This design was run with a modified .lib file in place of the original IHP SG13G2 PDK's. Gate delays, capacitances and power were changed (see the excerpt below), so these are not the results of the original IHP SG13G2. The PDK's .lef, .gds and wire RC files are unchanged.

[src/rtl/fetch_pkg.sv]
// fetch_pkg: shared state type and constants for the instruction-fetch stage
package fetch_pkg;
    typedef enum logic [1:0] {S_IDLE, S_REQ, S_DROP, S_FULL} fetch_state_e;
    localparam logic [31:0] RESET_PC_DEFAULT = 32'h0000_0000;
    localparam int PC_STEP = 4;
endpackage

[src/rtl/fetch_skid.sv]
// fetch_skid: one-entry {pc_n, inst} buffer that catches a return while the output is stalled
module fetch_skid
    import fetch_pkg::*;
#(
    parameter int XLEN = 32
) (
    input  logic            clk,
    input  logic            rst,
    input  logic            push,
    input  logic            pop,
    input  logic            flush,
    input  logic [XLEN-1:0] i_pc_n,
    input  logic [XLEN-1:0] i_inst,
    output logic            full,
    output logic [XLEN-1:0] o_pc_n,
    output logic [XLEN-1:0] o_inst
);
    logic            r_full;
    logic [XLEN-1:0] r_pc_n;
    logic [XLEN-1:0] r_inst;
    assign full   = r_full;
    assign o_pc_n = r_pc_n;
    assign o_inst = r_inst;
    // flush empties the entry outright; otherwise push fills it and pop drains it
    always_ff @(posedge clk) begin
        if (rst) begin
            r_full <= 1'b0;
            r_pc_n <= '0;
            r_inst <= '0;
        end else begin
            r_full <= !flush && (push || (r_full && !pop));
            if (push) begin
                r_pc_n <= i_pc_n;
                r_inst <= i_inst;
            end
        end
    end
endmodule

[src/rtl/fetch_unit.sv]
// fetch_unit: owns the PC, issues single-outstanding imem requests, feeds the IF/ID latch
module fetch_unit
    import fetch_pkg::*;
#(
    parameter int              XLEN     = 32,
    parameter logic [XLEN-1:0] RESET_PC = XLEN'(RESET_PC_DEFAULT)
) (
    input  logic            clk,
    input  logic            rst,
    input  logic            stall,
    input  logic            redirect,
    input  logic [XLEN-1:0] redirect_pc,
    output logic            imem_req,
    output logic [XLEN-1:0] imem_addr,
    input  logic            imem_ack,
    input  logic [XLEN-1:0] imem_rdata,
    output logic            valid,
    output logic [XLEN-1:0] inst,
    output logic [XLEN-1:0] pc_n
);
    fetch_state_e    r_state;
    fetch_state_e    w_state_nx;
    logic [XLEN-1:0] r_pc;
    logic [XLEN-1:0] w_pc_nx;
    logic [XLEN-1:0] r_target;
    logic [XLEN-1:0] w_target_nx;
    logic            r_valid;
    logic [XLEN-1:0] r_inst;
    logic [XLEN-1:0] r_pc_n;
    logic [XLEN-1:0] w_redirect_pc;
    logic [XLEN-1:0] w_pc_inc;
    logic [XLEN-1:0] w_skid_pc_n;
    logic [XLEN-1:0] w_skid_inst;
    logic            w_skid_full;
    logic            w_open;
    logic            w_accept;
    logic            w_push;
    logic            w_pop;

    assign w_redirect_pc = redirect_pc & ~XLEN'(3);
    assign w_pc_inc      = r_pc + XLEN'(PC_STEP);
    assign w_open        = !r_valid || !stall;
    assign w_accept      = (r_state == S_REQ) && imem_ack && !redirect;
    assign w_push        = w_accept && !w_open;
    assign w_pop         = w_skid_full && w_open && !redirect;

    assign imem_req  = (r_state == S_REQ) || (r_state == S_DROP);
    assign imem_addr = r_pc;
    assign valid     = r_valid;
    assign inst      = r_inst;
    assign pc_n      = r_pc_n;

    fetch_skid #(.XLEN(XLEN)) u_skid (
        .clk    (clk),
        .rst    (rst),
        .push   (w_push),
        .pop    (w_pop),
        .flush  (redirect),
        .i_pc_n (w_pc_inc),
        .i_inst (imem_rdata),
        .full   (w_skid_full),
        .o_pc_n (w_skid_pc_n),
        .o_inst (w_skid_inst)
    );

    // state, PC and latched redirect target
    always_ff @(posedge clk) begin
        if (rst) begin
            r_state  <= S_IDLE;
            r_pc     <= RESET_PC;
            r_target <= RESET_PC;
        end else begin
            r_state  <= w_state_nx;
            r_pc     <= w_pc_nx;
            r_target <= w_target_nx;
        end
    end

    // next state: a pending request must complete before a redirect target is fetched
    always_comb begin
        w_state_nx  = r_state;
        w_pc_nx     = r_pc;
        w_target_nx = r_target;
        case (r_state)
            S_IDLE: begin
                w_state_nx = S_REQ;
                w_pc_nx    = redirect ? w_redirect_pc : r_pc;
            end
            S_REQ: begin
                if (imem_ack) begin
                    w_pc_nx    = redirect ? w_redirect_pc : w_pc_inc;
                    w_state_nx = w_push ? S_FULL : S_REQ;
                end else if (redirect) begin
                    w_target_nx = w_redirect_pc;
                    w_state_nx  = S_DROP;
                end
            end
            S_DROP: begin
                w_target_nx = redirect ? w_redirect_pc : r_target;
                if (imem_ack) begin
                    w_pc_nx    = redirect ? w_redirect_pc : r_target;
                    w_state_nx = S_REQ;
                end
            end
            S_FULL: begin
                w_pc_nx    = redirect ? w_redirect_pc : r_pc;
                w_state_nx = (redirect || w_pop) ? S_REQ : S_FULL;
            end
            default: w_state_nx = S_IDLE;
        endcase
    end

    // output register: redirect flushes, stall holds, otherwise skid entry beats a fresh return
    always_ff @(posedge clk) begin
        if (rst) begin
            r_valid <= 1'b0;
            r_inst  <= '0;
            r_pc_n  <= '0;
        end else if (redirect) begin
            r_valid <= 1'b0;
        end else if (w_open) begin
            r_valid <= w_skid_full || w_accept;
            if (w_skid_full) begin
                r_pc_n <= w_skid_pc_n;
                r_inst <= w_skid_inst;
            end else if (w_accept) begin
                r_pc_n <= w_pc_inc;
                r_inst <= imem_rdata;
            end
        end
    end
endmodule

[config.mk]
export PLATFORM = ihp-sg13g2
export DESIGN_NAME = fetch_unit
export DESIGN_NICKNAME = d
export VERILOG_FILES = /design/src/rtl/fetch_pkg.sv /design/src/rtl/fetch_skid.sv /design/src/rtl/fetch_unit.sv
export SDC_FILE = /design/constraint.sdc
export NUM_CORES = 1
export LEC_CHECK = 0
export ABC_AREA = 1
export BUFFER_PORTS_ARGS = -buffer_cell sg13g2_buf_2
export CORE_MARGIN = 25
export CORE_UTILIZATION = 58
export DETAILED_ROUTE_END_ITERATION = 10
export HOLD_SLACK_MARGIN = 0.06
export LIB_FILES = /design/modified/sg13g2_stdcell_typ_1p20V_25C.lib
export PLACE_DENSITY = 0.88
export SETUP_SLACK_MARGIN = 0.1
export SLEW_MARGIN = 5
export SYNTH_ARGS = -nofsm -noshare
export SYNTH_HDL_FRONTEND = slang
export SYNTH_HIERARCHICAL = 1
export SYNTH_SLANG_ARGS = --single-unit
[constraint.sdc]
create_clock -name clk -period 3 [get_ports clk]
set_input_delay 0.3 -clock clk [delete_from_list [all_inputs] [get_ports clk]]
set_output_delay 0.3 -clock clk [all_outputs]
set_load 0.01 [all_outputs]
[ihp-sg13g2_excerpts/config.mk]
# Some lines of ihp-sg13g2/config.mk
# The design's config.mk overrides what is set with ?=.
export DONT_USE_CELLS += \
sg13g2_lgcp_1 \
sg13g2_sighold \
sg13g2_slgcp_1 \
sg13g2_dfrbp_2
export CORE_MARGIN ?= 17.5
export PLACE_DENSITY ?= 0.65
export MIN_ROUTING_LAYER    ?= Metal2
export MAX_ROUTING_LAYER    ?= Metal5
[ihp-sg13g2_excerpts/tech.lef]
# Some lines of ihp-sg13g2/lef/sg13g2_tech.lef
LAYER Metal1
  TYPE ROUTING ;
  DIRECTION HORIZONTAL ;
  PITCH 0.42 ;
  WIDTH 0.16 ;
END Metal1
LAYER Metal2
  TYPE ROUTING ;
  DIRECTION VERTICAL ;
  PITCH 0.48 ;
  WIDTH 0.20 ;
END Metal2
LAYER Metal3
  TYPE ROUTING ;
  DIRECTION HORIZONTAL ;
  PITCH 0.42 ;
  WIDTH 0.20 ;
END Metal3
LAYER Metal4
  TYPE ROUTING ;
  DIRECTION VERTICAL ;
  PITCH 0.48 ;
  WIDTH 0.20 ;
END Metal4
LAYER Metal5
  TYPE ROUTING ;
  DIRECTION HORIZONTAL ;
  PITCH 0.42 ;
  WIDTH 0.20 ;
END Metal5
# Some lines of ihp-sg13g2/lef/sg13g2_stdcell.lef
SITE CoreSite
  CLASS CORE ;
  SIZE 0.48 BY 3.78 ;
END CoreSite
[ihp-sg13g2_excerpts/setRC.tcl]
# Some lines of ihp-sg13g2/setRC.tcl
# Resistance in kohm and capacitance in pF, per um of wire. Final timing uses extracted values instead.
set_layer_rc -layer Metal2 -resistance 2.53519E-03 -capacitance 1.69121E-04
set_layer_rc -layer Metal3 -resistance 1.54329E-03 -capacitance 1.82832E-04
set_layer_rc -layer Metal4 -resistance 6.31424E-04 -capacitance 1.66454E-04
set_layer_rc -layer Metal5 -resistance 6.84051E-04 -capacitance 8.57431E-05
set_wire_rc -signal -resistance 2.07259E-03 -capacitance 1.73072E-04
set_wire_rc -clock -resistance 2.48603E-03 -capacitance 1.44812E-04
[ihp-sg13g2_excerpts/modified/cells.lib]
/* Modified .lib (not the original IHP SG13G2 values) */
/* An excerpt, not the whole library; the values are the modified ones that the flow read. Cells:
   for some kinds of gate, the type with the most instances after synthesis of the first run. Some
   cells of the worst setup path after layout of the first run are included. Delay tables are given
   for some arcs of that path, cut to the rows and columns near its slews and loads. Of an arc's
   conditions, only those that set its delay on the path are kept. The other tables are samples, cut
   to their first index points. Everything else is left out. */
/* /design/modified/sg13g2_stdcell_typ_1p20V_25C.lib (modified) */
library (sg13g2_stdcell_typ_1p20V_25C) {
  delay_model : table_lookup;
  capacitive_load_unit (1,pf);
  leakage_power_unit : "1pW";
  time_unit : "1ns";
  voltage_unit : "1V";
  input_threshold_pct_fall : 50;
  input_threshold_pct_rise : 50;
  nom_voltage : 1.2;
  output_threshold_pct_fall : 50;
  output_threshold_pct_rise : 50;
  slew_lower_threshold_pct_fall : 20;
  slew_lower_threshold_pct_rise : 20;
  slew_upper_threshold_pct_fall : 80;
  slew_upper_threshold_pct_rise : 80;
  power_lut_template (POWER_7x7ds1) {
    variable_1 : input_transition_time;
    variable_2 : total_output_net_capacitance;
  }
  lu_table_template (TIMING_DELAY_7x7ds1) {
    variable_1 : input_net_transition;
    variable_2 : total_output_net_capacitance;
  }
  power_lut_template (passive_POWER_7x1ds1) {
    variable_1 : input_transition_time;
  }
  cell (sg13g2_a21oi_1) {
    area : 9.072;
    cell_leakage_power : 46.9356;
    pin (Y) {
      direction : "output";
      function : "!((A1*A2)+B1)";
      max_capacitance : 0.3;
      timing () {
        related_pin : "A1";
        timing_sense : negative_unate;
        timing_type : combinational;
        cell_rise (TIMING_DELAY_7x7ds1) {
          index_1 ("0.0186, 0.0966, 0.174");
          index_2 ("0.001, 0.0234, 0.039");
          values ( \
            "0.0647361, 0.24661, 0.370856", \
            "0.100254, 0.291404, 0.416234", \
            "0.119697, 0.329064, 0.455483" \
          );
        }
      }
      internal_power () {
        related_pin : "B1";
        rise_power (POWER_7x7ds1) {
          index_1 ("0.0186, 0.0966");
          index_2 ("0.001, 0.0234");
          values ( \
            "0.00224888, 0.00269757", \
            "0.00218927, 0.00244801" \
          );
        }
      }
    }
    pin (A1) {
      direction : "input";
      capacitance : 0.00316462;
      rise_capacitance : 0.00313522;
      fall_capacitance : 0.00319402;
    }
    pin (A2) {
      direction : "input";
      capacitance : 0.00320196;
      rise_capacitance : 0.00325061;
      fall_capacitance : 0.00315332;
    }
    pin (B1) {
      direction : "input";
      capacitance : 0.0030222;
      rise_capacitance : 0.00309624;
      fall_capacitance : 0.00294818;
    }
  }
  cell (sg13g2_and3_1) {
    area : 12.7008;
    cell_leakage_power : 63.0647;
    pin (X) {
      direction : "output";
      function : "(A*B*C)";
      max_capacitance : 0.3;
      timing () {
        related_pin : "A";
        timing_sense : positive_unate;
        timing_type : combinational;
        cell_rise (TIMING_DELAY_7x7ds1) {
          index_1 ("0.0186, 0.0966, 0.174");
          index_2 ("0.001, 0.0234, 0.039");
          values ( \
            "0.105183, 0.193644, 0.245081", \
            "0.142389, 0.231447, 0.283221", \
            "0.169473, 0.260327, 0.312127" \
          );
        }
      }
    }
    pin (A) {
      direction : "input";
      capacitance : 0.00286536;
      rise_capacitance : 0.00285732;
      fall_capacitance : 0.0028734;
    }
    pin (B) {
      direction : "input";
      capacitance : 0.00284128;
      rise_capacitance : 0.00288888;
      fall_capacitance : 0.00279369;
    }
    pin (C) {
      direction : "input";
      capacitance : 0.0028504;
      rise_capacitance : 0.00291157;
      fall_capacitance : 0.00278924;
    }
  }
  cell (sg13g2_buf_1) {
    area : 7.2576;
    cell_leakage_power : 40.8173;
    pin (X) {
      direction : "output";
      function : "A";
      max_capacitance : 0.3;
    }
    pin (A) {
      direction : "input";
      capacitance : 0.00242183;
      rise_capacitance : 0.00245322;
      fall_capacitance : 0.00239043;
    }
  }
  cell (sg13g2_buf_4) {
    area : 14.5152;
    pin (X) {
      direction : "output";
      function : "A";
      max_capacitance : 1.2;
      timing () {
        related_pin : "A";
        timing_sense : positive_unate;
        timing_type : combinational;
        cell_fall (TIMING_DELAY_7x7ds1) {
          index_1 ("0.0966, 0.174, 0.3294");
          index_2 ("0.001, 0.0936");
          values ( \
            "0.0938544, 0.155152", \
            "0.117053, 0.180312", \
            "0.150065, 0.217877" \
          );
        }
      }
    }
    pin (A) {
      direction : "input";
      capacitance : 0.0039613;
      rise_capacitance : 0.00412934;
      fall_capacitance : 0.00379327;
    }
  }
  cell (sg13g2_dfrbpq_1) {
    area : 48.9888;
    cell_leakage_power : 321.625;
    pin (Q) {
      direction : "output";
      function : "IQ";
      max_capacitance : 0.3;
      timing () {
        related_pin : "CLK";
        timing_sense : non_unate;
        timing_type : rising_edge;
        cell_rise (TIMING_DELAY_7x7ds1) {
          index_1 ("0.0186, 0.0966");
          index_2 ("0.0234, 0.039, 0.0648");
          values ( \
            "0.17946, 0.214546, 0.272761", \
            "0.210359, 0.245539, 0.303463" \
          );
        }
      }
    }
    pin (CLK) {
      direction : "input";
      capacitance : 0.0034344;
      rise_capacitance : 0.00368199;
      fall_capacitance : 0.00314555;
      internal_power () {
        rise_power (passive_POWER_7x1ds1) {
          index_1 ("0.0186, 0.0966");
          values ( \
            "0.0157969, 0.0152445" \
          );
        }
      }
    }
    pin (D) {
      direction : "input";
      capacitance : 0.00176033;
      rise_capacitance : 0.00174782;
      fall_capacitance : 0.00177285;
    }
    pin (RESET_B) {
      direction : "input";
      capacitance : 0.00630746;
      rise_capacitance : 0.00631977;
      fall_capacitance : 0.00629719;
    }
    ff (IQ,IQN) {
      clear : "RESET_B'";
      clocked_on : "CLK";
      next_state : "D";
    }
  }
  cell (sg13g2_inv_1) {
    area : 5.4432;
    cell_leakage_power : 29.6115;
    pin (Y) {
      direction : "output";
      function : "!(A)";
      max_capacitance : 0.3;
      timing () {
        related_pin : "A";
        timing_sense : negative_unate;
        timing_type : combinational;
        cell_rise (TIMING_DELAY_7x7ds1) {
          index_1 ("0.0186, 0.0966");
          index_2 ("0.001, 0.0234");
          values ( \
            "0.0162461, 0.0670686", \
            "0.0314684, 0.100629" \
          );
        }
      }
    }
    pin (A) {
      direction : "input";
      capacitance : 0.00372769;
      rise_capacitance : 0.00379496;
      fall_capacitance : 0.00366042;
    }
  }
  cell (sg13g2_mux2_1) {
    area : 18.144;
    cell_leakage_power : 123.169;
    pin (X) {
      direction : "output";
      function : "(!S*A0)+(S*A1)";
      max_capacitance : 0.3;
      timing () {
        related_pin : "A0";
        timing_sense : positive_unate;
        timing_type : combinational;
        cell_rise (TIMING_DELAY_7x7ds1) {
          index_1 ("0.0186, 0.0966, 0.174");
          index_2 ("0.001, 0.0234, 0.039");
          values ( \
            "0.087094, 0.164946, 0.213881", \
            "0.126244, 0.204463, 0.253504", \
            "0.152886, 0.232089, 0.281288" \
          );
        }
      }
    }
    pin (A0) {
      direction : "input";
      capacitance : 0.00278055;
      rise_capacitance : 0.00282301;
      fall_capacitance : 0.00273808;
    }
    pin (A1) {
      direction : "input";
      capacitance : 0.00288461;
      rise_capacitance : 0.0029269;
      fall_capacitance : 0.00284232;
    }
    pin (S) {
      direction : "input";
      capacitance : 0.00505031;
      rise_capacitance : 0.00509659;
      fall_capacitance : 0.00500403;
    }
  }
  cell (sg13g2_nand2_1) {
    area : 7.2576;
    cell_leakage_power : 36.5605;
    pin (Y) {
      direction : "output";
      function : "!(A*B)";
      max_capacitance : 0.3;
    }
    pin (A) {
      direction : "input";
      capacitance : 0.00291479;
      rise_capacitance : 0.00295692;
      fall_capacitance : 0.00287266;
    }
    pin (B) {
      direction : "input";
      capacitance : 0.0030079;
      rise_capacitance : 0.00312699;
      fall_capacitance : 0.0028888;
    }
  }
  cell (sg13g2_nand2_2) {
    area : 10.8864;
    pin (Y) {
      direction : "output";
      function : "!(A*B)";
      max_capacitance : 0.6;
      timing () {
        related_pin : "A";
        timing_sense : negative_unate;
        timing_type : combinational;
        cell_fall (TIMING_DELAY_7x7ds1) {
          index_1 ("0.0186, 0.0966, 0.174");
          index_2 ("0.001, 0.0468");
          values ( \
            "0.0280366, 0.129772", \
            "0.0491508, 0.171584", \
            "0.061064, 0.207901" \
          );
        }
      }
    }
    pin (A) {
      direction : "input";
      capacitance : 0.00564754;
      rise_capacitance : 0.00574106;
      fall_capacitance : 0.00555402;
    }
    pin (B) {
      direction : "input";
      capacitance : 0.00577026;
      rise_capacitance : 0.00601183;
      fall_capacitance : 0.00552869;
    }
  }
  cell (sg13g2_nor2_1) {
    area : 7.2576;
    cell_leakage_power : 41.4618;
    pin (Y) {
      direction : "output";
      function : "!(A+B)";
      max_capacitance : 0.3;
      timing () {
        related_pin : "B";
        timing_sense : negative_unate;
        timing_type : combinational;
        cell_rise (TIMING_DELAY_7x7ds1) {
          index_1 ("0.0186, 0.0966");
          index_2 ("0.001, 0.0234");
          values ( \
            "0.0301271, 0.142701", \
            "0.0495706, 0.17271" \
          );
        }
      }
      internal_power () {
        related_pin : "B";
        rise_power (POWER_7x7ds1) {
          index_1 ("0.0186, 0.0966");
          index_2 ("0.001, 0.0234, 0.039");
          values ( \
            "0.00199674, 0.00237021, 0.00237245", \
            "0.00192217, 0.00214379, 0.00217554" \
          );
        }
      }
    }
    pin (A) {
      direction : "input";
      capacitance : 0.00422655;
      rise_capacitance : 0.00418693;
      fall_capacitance : 0.00426616;
    }
    pin (B) {
      direction : "input";
      capacitance : 0.00405749;
      rise_capacitance : 0.00415995;
      fall_capacitance : 0.00395502;
    }
  }
  cell (sg13g2_o21ai_1) {
    area : 9.072;
    cell_leakage_power : 87.3816;
    pin (Y) {
      direction : "output";
      function : "!((A1+A2)*B1)";
      max_capacitance : 0.3;
      timing () {
        related_pin : "A1";
        timing_sense : negative_unate;
        timing_type : combinational;
        cell_rise (TIMING_DELAY_7x7ds1) {
          index_1 ("0.0186, 0.0966");
          index_2 ("0.001, 0.0234, 0.039");
          values ( \
            "0.0868939, 0.290715, 0.430279", \
            "0.123953, 0.332842, 0.472774" \
          );
        }
      }
    }
    pin (A1) {
      direction : "input";
      capacitance : 0.00512476;
      rise_capacitance : 0.00526555;
      fall_capacitance : 0.00498396;
    }
    pin (A2) {
      direction : "input";
      capacitance : 0.00507771;
      rise_capacitance : 0.00536186;
      fall_capacitance : 0.00479356;
    }
    pin (B1) {
      direction : "input";
      capacitance : 0.00487864;
      rise_capacitance : 0.00501542;
      fall_capacitance : 0.00474185;
    }
  }
  cell (sg13g2_tiehi) {
    area : 7.2576;
    cell_leakage_power : 33.6783;
    pin (L_HI) {
      direction : "output";
      function : "1";
    }
  }
  cell (sg13g2_xnor2_1) {
    area : 14.5152;
    cell_leakage_power : 95.4358;
    pin (Y) {
      direction : "output";
      function : "!(A^B)";
      max_capacitance : 0.3;
      timing () {
        related_pin : "B";
        timing_sense : positive_unate;
        timing_type : combinational;
        when : "A";
        cell_fall (TIMING_DELAY_7x7ds1) {
          index_1 ("0.174, 0.3294");
          index_2 ("0.001, 0.0234");
          values ( \
            "0.0948085, 0.166872", \
            "0.117462, 0.191531" \
          );
        }
      }
    }
    pin (A) {
      direction : "input";
      capacitance : 0.00635262;
      rise_capacitance : 0.00639013;
      fall_capacitance : 0.00631512;
    }
    pin (B) {
      direction : "input";
      capacitance : 0.00574979;
      rise_capacitance : 0.00577386;
      fall_capacitance : 0.00572572;
    }
  }
}
Results with the modified .lib:
Word-level counts from Yosys, hierarchy flattened:

Cells that the tools add are included.

* register bits: 196
* bits of input ports: 69

* add/sub/neg operators: 1
* equal/unequal tests: 8
* multiplexer cells: 18
* bitwise operators: 1
* reductions and logical operators: 26

Operators by type and width (count)
* 32-bit 2-to-1 mux: 10
* 32-bit one-hot mux with 3 select lines: 1
* 32-bit one-hot mux with 2 select lines: 1
* 32-bit by 3-bit adder with 32-bit output (second input constant): 1
* 2-bit 2-to-1 mux: 5
* 2-bit one-hot mux with 4 select lines: 1
* 1-bit logical AND: 7
* 2-bit inequality test (second input constant): 3
* 3-bit AND reduction: 2
* 1-bit logical NOT: 5
* 1-bit logical OR: 5
* 2-bit == test (second input constant): 2
* 2-bit AND reduction: 2
* 2-bit nonzero test: 2
* 2-bit OR reduction: 2
* 3-bit inequality test (second input constant): 1
* 2-bit by 1-bit == test with 1-bit output (second input constant): 1
* 2-bit logical NOT: 1
* 2-bit by 1-bit inequality test with 1-bit output (second input constant): 1
* 1-bit inverter: 1

Depth between registers and ports, before layout:

Gate-level depths: netlist of the first run.

* depth in word-level cells: 8
* depth in mapped cells: 18
* gate-level depth less buffers: 17

Modules after synthesis:

The synthesis of the first run kept the hierarchy.

Modules (own cells, without submodules)
* fetch_unit: times used 1, cells each 958, area each 13731.2 µm², sequential area each 6417.5 µm²
* fetch_skid: times used 1, cells each 285, area each 6354.0 µm², sequential area each 3184.3 µm²

Least setup slack after synthesis of the first run:

Ideal clock, no wire load.

* path type: reg2reg
* from: register r_pc[2], in the netlist imem_addr[2]
* to: register r_pc[30], in the netlist imem_addr[30]
* library setup time: 0.097 ns
* arrival: 2.141 ns
* data required time: 2.903 ns
* slack: 0.762 ns
* stages on the path, launching flop included: 17
* path buffers: 1
* cells stage by stage: dfrbpq_1 > buf_8 > nand2_2 > nor3_2 > nand4_1 > nor3_2 > nand4_1 > nor3_2 > nand4_1 > nor3_2 > nand4_1 > nor2_2 > xnor2_1 > nand2_2 > a21oi_2 > nor2b_1 > nor2_1

* cells in the longest elaborated chain, start to end: 4

RTL lines
* start: declaration: RTL line fetch_unit.sv:23 `logic [XLEN-1:0] r_pc;`
* start signal: assignment: RTL line fetch_unit.sv:74 `r_pc <= w_pc_nx;`
* 32-bit by 3-bit adder with 32-bit output: RTL line fetch_unit.sv:41 `assign w_pc_inc = r_pc + XLEN'(PC_STEP);`
* via w_pc_inc[30]: RTL line fetch_unit.sv:31 `logic [XLEN-1:0] w_pc_inc;`
* 32-bit 2-to-1 mux: RTL line fetch_unit.sv:91 `w_pc_nx = redirect ? w_redirect_pc : w_pc_inc;`
* 32-bit 2-to-1 mux: RTL line fetch_unit.sv:90 `if (imem_ack) begin`
* 32-bit one-hot mux with 3 select lines: RTL line fetch_unit.sv:84 `case (r_state)`

The timed path passes the listed nets, and every way through them passes these cells. The select of a mux whose other input is x is not followed.
A chain may end at the register's enable or synchronous reset.

Worst setup path after layout of the first run:

* from: register r_pc[2], in the netlist imem_addr[2]
* to: register r_pc[29], in the netlist imem_addr[29]

The elaborated chain is that of the path after synthesis.

Use of the excerpt's cells after synthesis of the first run:

Instances and area
* dfrbpq_1: count 196, area 9601.8 µm²
* a21oi_1: count 144, area 1306.4 µm²
* nor2_1: count 140, area 1016.1 µm²
* o21ai_1: count 104, area 943.5 µm²
* inv_1: count 96, area 522.5 µm²
* nand2_1: count 80, area 580.6 µm²
* buf_1: count 68, area 493.5 µm²
* xnor2_1: count 27, area 391.9 µm²
* buf_4: count 4, area 58.1 µm²
* nand2_2: count 2, area 21.8 µm²
* tiehi: count 2, area 14.5 µm²
* mux2_1: count 1, area 18.1 µm²
* and3_1: count 1, area 12.7 µm²
* types not in the excerpt (17): count 378, area 5103.7 µm²
* all cells: count 1243, area 20085.2 µm²

Slew, load and delay along the final worst setup path of the first run:

Loads are pin plus wire capacitance. Wire resistance can move a delay away from a plain table lookup.

* path type: reg2reg
* launch clock arrival: 0.3698 ns

Arcs
* dfrbpq_1: timing arc CLK->Q, edges rise->rise, input wire delay 0.0000 ns, input slew 0.0277 ns, load 0.0380 pF, arc delay 0.2158 ns
* nand2_2: timing arc A->Y, edges rise->fall, input wire delay 0.0005 ns, input slew 0.1291 ns, load 0.0203 pF, arc delay 0.1100 ns
* nor3_2: timing arc C->Y, edges fall->rise, input wire delay 0.0002 ns, input slew 0.0876 ns, load 0.0203 pF, arc delay 0.1328 ns
* nand4_1: timing arc A->Y, edges rise->fall, input wire delay 0.0002 ns, input slew 0.1377 ns, load 0.0201 pF, arc delay 0.2610 ns
* nor3_2: timing arc C->Y, edges fall->rise, input wire delay 0.0002 ns, input slew 0.2568 ns, load 0.0249 pF, arc delay 0.1913 ns
* nand4_1: timing arc C->Y, edges rise->fall, input wire delay 0.0003 ns, input slew 0.1799 ns, load 0.0048 pF, arc delay 0.1580 ns
* buf_4: timing arc A->X, edges fall->fall, input wire delay 0.0000 ns, input slew 0.1013 ns, load 0.0251 pF, arc delay 0.1110 ns
* nor3_2: timing arc C->Y, edges fall->rise, input wire delay 0.0009 ns, input slew 0.0331 ns, load 0.0126 pF, arc delay 0.0878 ns
* nand4_1: timing arc A->Y, edges rise->fall, input wire delay 0.0001 ns, input slew 0.0962 ns, load 0.0204 pF, arc delay 0.2463 ns
* nor3_2: timing arc C->Y, edges fall->rise, input wire delay 0.0002 ns, input slew 0.2536 ns, load 0.0202 pF, arc delay 0.1686 ns
* nand4_1: timing arc A->Y, edges rise->fall, input wire delay 0.0003 ns, input slew 0.1557 ns, load 0.0262 pF, arc delay 0.3196 ns
* xnor2_1: timing arc B->Y, edges fall->fall, input wire delay 0.0005 ns, input slew 0.3166 ns, load 0.0129 pF, arc delay 0.1547 ns
* inv_1: timing arc A->Y, edges fall->rise, input wire delay 0.0000 ns, input slew 0.0906 ns, load 0.0079 pF, arc delay 0.0512 ns
* nand2_1: timing arc A->Y, edges rise->fall, input wire delay 0.0000 ns, input slew 0.0407 ns, load 0.0074 pF, arc delay 0.0656 ns
* a21oi_1: timing arc A1->Y, edges fall->rise, input wire delay 0.0001 ns, input slew 0.0679 ns, load 0.0061 pF, arc delay 0.1300 ns
* nor2b_1: timing arc A->Y, edges rise->fall, input wire delay 0.0001 ns, input slew 0.1122 ns, load 0.0048 pF, arc delay 0.0504 ns
* nor2_1: timing arc B->Y, edges fall->rise, input wire delay 0.0000 ns, input slew 0.0330 ns, load 0.0027 pF, arc delay 0.0425 ns

* arrival: 2.8700 ns
* data required time: 3.2581 ns
* slack: 0.3881 ns

Results with the modified .lib:
==> metrics.txt, run 1 <==
Core ar. 33600 um2; # Taps 0; first-pass GRT wire length 64300 um; total I/O pin count 167; critical path class register to register; yosys warns 4; fill count 1539; max-cap violation count 0; Final HPWL DP 33200 um; Fin Setup TNS 0 ns; placed instance area 22500 um2; HP Class input port to register; Metal4 usage 0.00410; GR peak layer Metal2; Metal2 Track Usage GR 0.241; type of destination of the critical path register; Post-CTS Resized 0; critical path data arrival time 2.87 ns; Min Clock Period, post-route 2.61 ns; routing usage on Metal3 0.160; maximum vdd drop 0.00561 V; Critical Path Max Stage Delay 0.32 ns; sequential area share after synthesis 0.478; period utilization 0.871; remaining global-route overflow 0; Synth cell types 30; Buffers & Inverters on Critical Path 2; DRT Pass-1 Iters 6; Routability Congestion 0.561; area delta synth->final 19.9%; Max Clock Skew 0.0211 ns; CTS tree built; clock transition at the registers of the reported paths 0.03 ns; Die ar. 55700 um2; DR WL/cell 24.7 um; worst skew pair latency 0.37 ns; fin. max-slew vios 0; slew margin rel. 0.865; WP data required 3.26 ns; RSZ-0062 raised after global routing no; Vias 9601; DIE HEIGHT 236 um; Synth area leaders dfrbpq_1, a21oi_1, nor2_2; DIE WIDTH 236 um; Seq cells post-synth 196; pin count of the biggest net entering global routing 17; CP Cell Sequence nand2_2 > nor3_2 > nand4_1 > nor3_2 > nand4_1 > buf_4 > nor3_2 > nand4_1 > nor3_2 > nand4_1 > xnor2_1 > inv_1 > nand2_1 > a21oi_1 > nor2b_1 > nor2_1; Total GRT Usage 0.0990; crit path max fanout 6; pre-CTS WS 0.314 ns; ANT cells 0; Setup-failing EPs final 0; initial antenna violation count 0; CP Launch Type register; delay-heaviest family, CP simple AND/OR/NAND/NOR gates; Worst-Margin Slew 0.339 ns; CTS root buf buf_8; status finished, violations left; Leak Pwr 408 nW; post-route antenna net violation count 0; pwr dens 394 nW/um2; Starting Density 0.597; # rows 48; Hold Violations, Final 0; Layout Nets 1762; drt total wl 41900 um; cts bufs inserted 49; vias in the first global route 9583; area leader, netlist dfrbpq_1; Max H-tree Level 5; vias per cell 5.66; Bufs on Longest Clock Path 3; IO Port Bufs 164; XOR/XNOR share of the synthesized area 0.0210; Residual DRC 0; FMAX 0.383 GHz; post-synthesis area per instance 16.2 um2; slowest CP cell nand4_1; simple-gate share of the synthesized area 0.240; mux share of post-synthesis cell area 0.000903; Synth Cell Area 20100 um2; Synth Instances 1243; share of cells above drive strength 1 0.234; Compound-Gate Fraction of Synth Area 0.160; share of the synthesized area in the top cell type 0.478; initial DRC count 512; combinational family with the most area after synthesis simple AND/OR/NAND/NOR gates; max-fanout violation count 1; failing checks fanout limit; final instance area 24100 um2; clk sinks 196; post-route setup slack 0.388 ns
## layout by cell type (no fill, tap or decap), drive strengths merged, types with 2 or more instances in the layout
cell type and count:
dfrbpq 196, a21oi 145, a22oi 5, nor3 111, nand4 4, nor2b 45, buf 352, inv 102
nand2 82, xnor2 27, a21o 22, a221oi 42, nor2 251, tiehi 196, o21ai 104, xor2 2
nand3 5
## per-layer routing
metal | routed length, um | vias to the layer above | share of wire
Metal2 | 21400 | 4349 | 0.51
Metal3 | 19100 | 242 | 0.46
Metal1 | - | 5010 | -
Metal5 | 0 | - | 0
Metal4 | 1390 | 0 | 0.033
## area by class of cell
type	instances	area [um2]	share of cell area
sequential	196	9600	0.399
multi-input combinational	848	8470	0.352
clock inverter	4	21.8	0.000904
clock buffer	49	1500	0.0624
inverter	98	541	0.0224
tie	196	1420	0.0591
timing repair buffer	304	2520	0.105
## registers in the layout, summed over array words and instances, names as in the netlist
| register | count |
|---|---|
| imem_addr | 32 |
| inst | 32 |
| pc_n | 32 |
| r_state | 2 |
| r_target | 32 |
| u_skid/full | 1 |
| u_skid/o_inst | 32 |
| u_skid/o_pc_n | 32 |
| valid | 1 |
## worst reg2reg max path, stage delays in order (launching register included)
cell	delay (ns)
dfrbpq_1	0.22
nand2_2	0.11
nor3_2	0.13
nand4_1	0.26
nor3_2	0.19
nand4_1	0.16
buf_4	0.11
nor3_2	0.09
nand4_1	0.25
nor3_2	0.17
nand4_1	0.32
xnor2_1	0.16
inv_1	0.05
nand2_1	0.07
a21oi_1	0.13
nor2b_1	0.05
nor2_1	0.04
## cells in the mapped netlist
cell      instances
a21o_1           22
a21oi_1         144
a21oi_2           1
a221oi_1         42
a22oi_1           5
and3_1            1
buf_1            68
buf_16           13
buf_2             1
buf_4             4
buf_8            13
dfrbpq_1        196
inv_1            96
inv_2             1
inv_4             1
mux2_1            1
nand2_1          80
nand2_2           2
nand2b_1          1
nand3_1           5
nand4_1           4
nor2_1          140
nor2_2          111
nor2b_1          45
nor3_1           46
nor3_2           65
o21ai_1         104
tiehi             2
xnor2_1          27
xor2_1            2
## report_power, final
part | switching, mW | internal [mW]
Combinational | 0.431 | 0.276
Sequential | 0.0653 | 5.28
Clock | 0.892 | 2.54
Total | 1.39 | 8.10
## metrics by stage
step | utilization | instances | hold slack [ns] | total power, mW
floorplan | - | 1437 | 0.217 | 5.85
global route | 0.716 | 1695 | 0.0621 | 9.70
CTS | 0.715 | 1692 | 0.0751 | 9.50
finish | 0.716 | 1695 | 0.110 | 9.48
detailed placement | 0.670 | 1639 | 0.233 | 6.08
global placement | 0.670 | 1639 | 0.226 | 6.05
## logic make-up after synthesis
logic type	after synthesis
compound gates	318
mux	1
xor+xnor	29
other cells	2
buf+inv	197
flops	196
simple gates	500
## worst paths after layout
path / end / cells after the start / from / slack [ns]
worst max-delay path: imem_addr[29] / 16 / imem_addr[2] / 0.39
worst min-delay path: u_skid/o_inst[7] / 3 / imem_rdata[7] / 0.11
worst max register to register: imem_addr[29] / 16 / imem_addr[2] / 0.39
worst min register to register: r_target[0] / 2 / r_target[0] / 0.24
## repair_timing
action	4_1_cts	5_1_grt
endpoints found under the setup margin	0	10
endpoints found under the hold margin	0	1
setup buffers	0	2
hold buffers	0	1
Note: power is estimated with default switching activity, not from simulation.
==> run 2: changes to the inputs <==
- BUFFER_PORTS_ARGS: -buffer_cell sg13g2_buf_2 -> not set
- CORE_UTILIZATION: 58 -> 63
- DONT_BUFFER_PORTS: not set -> 1
- PLACE_DENSITY: 0.88 -> not set
- PLACE_DENSITY_LB_ADDON: not set -> 0.15
Results with the modified .lib:
==> run 2 against run 1 <==
The run still ends with fanout limit unresolved. Clock skew decreased by 0.015 ns. First-iteration DRC count decreased by 4.7%. Combinational power decreased by 23%. Non-clock buffer count decreased by 165. Global-route usage increased by 0.48 points. Critical endpoint is now imem_addr[27]. Largest cell class unchanged. Largest power group unchanged.
==> metrics.txt, run 2 (synthesis results as in run 1) <==
status finished, violations left; failing checks fanout limit; initial DRC count 488; Post-Layout Cell Count 1530; Critical Path Max Stage Delay 0.28 ns; Post-CTS Resized 0; CP Cell Sequence nand2_2 > nor3_2 > nand4_1 > nor3_2 > nand4_1 > buf_4 > nor3_2 > nand4_1 > nor3_2 > nand2_1 > nor2b_1 > nand2_1 > xnor2_1 > nand2_1 > a21oi_1 > nor2b_1 > nor2_1; # rows 46; Layout Nets 1597; Worst-Margin Slew 0.304 ns; Total GRT Usage 0.104; Buffers & Inverters on Critical Path 1; Leak Pwr 349 nW; area delta synth->final 13.9%; worst skew pair latency 0.36 ns; fin util 0.739; clk sinks 196; # Taps 0; Fin Setup TNS 0 ns; DRT Pass-1 Iters 5; CP Launch Type register; Hold Violations, Final 0; crit path max fanout 6; Bufs on Longest Clock Path 3; fin. max-slew vios 0; Final HPWL DP 30500 um; DIE WIDTH 229 um; FMAX 0.377 GHz; pre-CTS WS 0.223 ns; HP Class input port to register; delay-heaviest family, CP simple AND/OR/NAND/NOR gates; initial antenna violation count 0; Residual DRC 0; total I/O pin count 167; final instance area 22900 um2; area of the multi-input gates 8470 um2; Max Clock Skew 0.00564 ns; post-route antenna net violation count 0; ANT cells 0; Placed Instances 1444; pin count of the biggest net entering global routing 142; Core ar. 31000 um2; first-pass GRT wire length 62400 um; WP data required 3.26 ns; placed instance area 20800 um2; CTS root buf buf_8; register area 9600 um2; RSZ-0062 raised after global routing no; Routability Congestion 0.538; slowest CP cell nand4_1; fill count 1391; period utilization 0.883; Vias 8855; share of cells above drive strength 1 0.152; type of destination of the critical path register; Max H-tree Level 5; cts bufs inserted 49; clock transition at the registers of the reported paths 0.03 ns; max-cap violation count 0; slew margin rel. 0.879; Setup-failing EPs final 0; Die ar. 52200 um2; DIE HEIGHT 229 um; IO Port Bufs 0; critical path data arrival time 2.91 ns; max-fanout violation count 1; CTS tree built; Critical Path Most Common Cell nor3_2; Starting Density 0.649; remaining global-route overflow 0; DR WL/cell 26.7 um; critical path class register to register; pwr dens 409 nW/um2; maximum vdd drop 0.00928 V; post-route setup slack 0.350 ns; vias per cell 5.79; drt total wl 40800 um; Min Clock Period, post-route 2.65 ns; most frequent cells in the layout dfrbpq_1, tiehi, a21oi_1; vias in the first global route 8949
==> run 2: cell count changes in the layout (fill, tap and decap cells not counted), sizes merged <==
| cell | delta |
|---|---|
| buf | -196 |
| dlygate4sd3 | +31 |
==> run 2: metrics by stage <==
step	total power, mW	hold slack, ns
after floorplan	5.85	0.217
after detailed placement	5.91	0.234
after global routing	9.55	0.0671
after global placement	5.89	0.227
final	9.36	0.0173
after CTS	9.36	0.0909
==> run 2: power breakdown <==
group / internal, mW / switching [mW]
Clock: 2.54 / 0.893
Sequential: 5.28 / 0.0990
Combinational: 0.208 / 0.335
==> run 2: final timing paths <==
| check | from | to | slack [ns] | cells past startpoint |
|---|---|---|---|---|
| setup reg to reg | imem_addr[2] | imem_addr[27] | 0.35 | 17 |
| setup / recovery | imem_addr[2] | imem_addr[27] | 0.35 | 17 |
| hold / removal | rst | u_skid/o_inst[15] | 0.02 | 1 |
| hold reg to reg | r_target[1] | r_target[1] | 0.24 | 2 |
==> run 2: what timing repair did <==
action                                  4_1_cts  5_1_grt
endpoints found under the setup margin        0       13
setup buffers                                 0        1
hold buffers                                 32        0
endpoints found under the hold margin        32        0
==> run 2: layout make-up <==
cell class	count	share of cell area
multi-input combinational	848	0.370
tie	196	0.0622
inverter	98	0.0236
sequential	196	0.420
clock inverter	4	0.000952
timing repair buffer	139	0.0572
clock buffer	49	0.0658
==> run 2: metal layers <==
layer / vias to the layer above / track usage / share of wire / routed length, um
Metal5: - / 0 / 0 / 0
Metal4: 2 / 0.00473 / 0.032 / 1300
Metal2: 3989 / 0.251 / 0.51 / 20900
Metal1: 4677 / - / - / -
Metal3: 187 / 0.169 / 0.46 / 18700
==> run 3: changes to the inputs <==
- GPL_TIMING_DRIVEN: not set -> 0
- MAX_ROUTING_LAYER: not set -> Metal4
Results with the modified .lib:
==> run 3 against run 2 <==
Largest power group unchanged. Via count rose by 13%. Sequential power barely moved. Cell area rose by 6.3%. Sequential share of layout area fell by 2.5 points. Worst setup slack improved by 0.050 ns. Hold slack improved by 0.074 ns. The run still ends with fanout limit unresolved. Register-to-register slack improved by 0.05 ns. Non-clock buffer count rose by 93. Largest cell class unchanged. Clock-buffer cell count did not move. Cell count rose by 6.1%. Flip-flop and latch count did not move.
==> metrics.txt, run 3 (synthesis results as in run 1) <==
clock transition at the registers of the reported paths 0.03 ns; type of destination of the critical path register; fin util 0.785; Net Sw Power 1.42 mW; drt total wl 50200 um; Reg2Reg Setup Slack 0.40 ns; DIE WIDTH 229 um; placed instance area 22200 um2; Worst-Margin Slew 0.533 ns; cts bufs inserted 49; status finished, violations left; clk sinks 196; hold_sp imem_rdata[4]; power share of the clock group 0.362; ANT cells 0; Final HPWL DP 39900 um; FMAX 0.385 GHz; failing checks fanout limit; Setup-failing EPs final 0; DRT Pass-1 Iters 5; CP Launch Point r_state[0]; maximum vdd drop 0.0108 V; first-pass GRT wire length 74300 um; initial antenna violation count 0; worst skew pair latency 0.37 ns; RSZ-0062 raised after global routing no; Vias 10000; WP data required 3.24 ns; Max H-tree Level 5; post-route setup slack 0.400 ns; Routability Congestion 0.669; crit path max fanout 8; area of the multi-input gates 8470 um2; pin count of the biggest net entering global routing 17; initial DRC count 714; Fin Setup TNS 0 ns; share of cells above drive strength 1 0.163; slew margin rel. 0.788; critical path class register to register; Layout Nets 1690; max-fanout violation count 1; CP Launch Type register; Bufs on Longest Clock Path 3; Placed Instances 1531; Post-Layout Cell Count 1623; fin. max-slew vios 0; Starting Density 0.649; Reg power frac 0.566; Post-CTS Resized 0; Hold Violations, Final 0; area delta synth->final 21.0%; DIE HEIGHT 229 um; post-route antenna net violation count 0; pwr dens 391 nW/um2; fill count 1269; max-cap violation count 0; # rows 46; final instance area 24300 um2; vias per cell 6.17; Die ar. 52200 um2; period utilization 0.867; Core ar. 31000 um2; CTS root buf buf_8; CTS tree built; switching share of power 0.149; # Taps 0; total I/O pin count 167; Comb pwr share 0.072; Min Clock Period, post-route 2.60 ns; r2r startpoint r_state[0]; remaining global-route overflow 0; vias in the first global route 9912; total power 9.51 mW; Max Clock Skew 0.0147 ns; Residual DRC 0; IO Port Bufs 0; HP Class input port to register; pre-CTS WS 0.0304 ns; Leak Pwr 312 nW; worst hold slack 0.0913 ns; internal power 8.09 mW; most frequent cells in the layout dfrbpq_1, tiehi, buf_1; critical path data arrival time 2.84 ns; Total GRT Usage 0.176; register area 9600 um2; DR WL/cell 30.9 um
[run 3: critical path: stages, from the launching register on]
cell	delay, ns
dfrbpq_1	0.15
inv_1	0.05
nor2_1	0.08
buf_1	0.15
buf_1	0.27
nand2_1	0.13
nor2_1	0.11
nor2_1	0.06
nor2_1	0.06
buf_1	0.09
buf_1	0.19
buf_1	0.18
buf_1	0.25
buf_1	0.18
buf_1	0.24
o21ai_1	0.16
a21oi_1	0.14
[run 3: power by group through the flow]
stage	Combinational (mW)	Sequential (mW)	Clock, mW
2_1_floorplan	0.460	5.39	0
3_3_place_gp	0.563	5.42	0
3_5_place_dp	0.621	5.42	0
4_1_cts	0.672	5.38	3.44
5_1_grt	0.746	5.39	3.55
6_report	0.687	5.38	3.44
[run 3: worst paths after layout]
check / endpoint / depth (start not counted)
max: inst[1] / 16
min: u_skid/o_inst[4] / 2
max reg2reg: inst[1] / 16
min reg2reg: r_target[1] / 2
[run 3: timing repair]
action | CTS | global route
hold buffers | 33 | 0
pin swaps | 1 | 2
setup buffers | 2 | 4
endpoints found under the setup margin | 5 | 13
endpoints found under the hold margin | 35 | 0
[run 3: cell type report]
type                    count  share of cell area
plain buffers              99              0.0600
repair buffers            133              0.0527
multi-input cells         848               0.349
clock inverters             4            0.000896
clock buffers              49              0.0619
tie cells                 196              0.0585
inverters                  98              0.0223
flip-flops and latches    196               0.395
[run 3: per-layer routing]
| layer | up-vias | global-route usage | routed length, um |
|---|---|---|---|
| Metal2 | 4649 | 0.318 | 24700 |
| Metal3 | 469 | 0.193 | 21700 |
| Metal5 | - | - | 0 |
| Metal1 | 4895 | - | - |
| Metal4 | 0 | 0.0126 | 3820 |
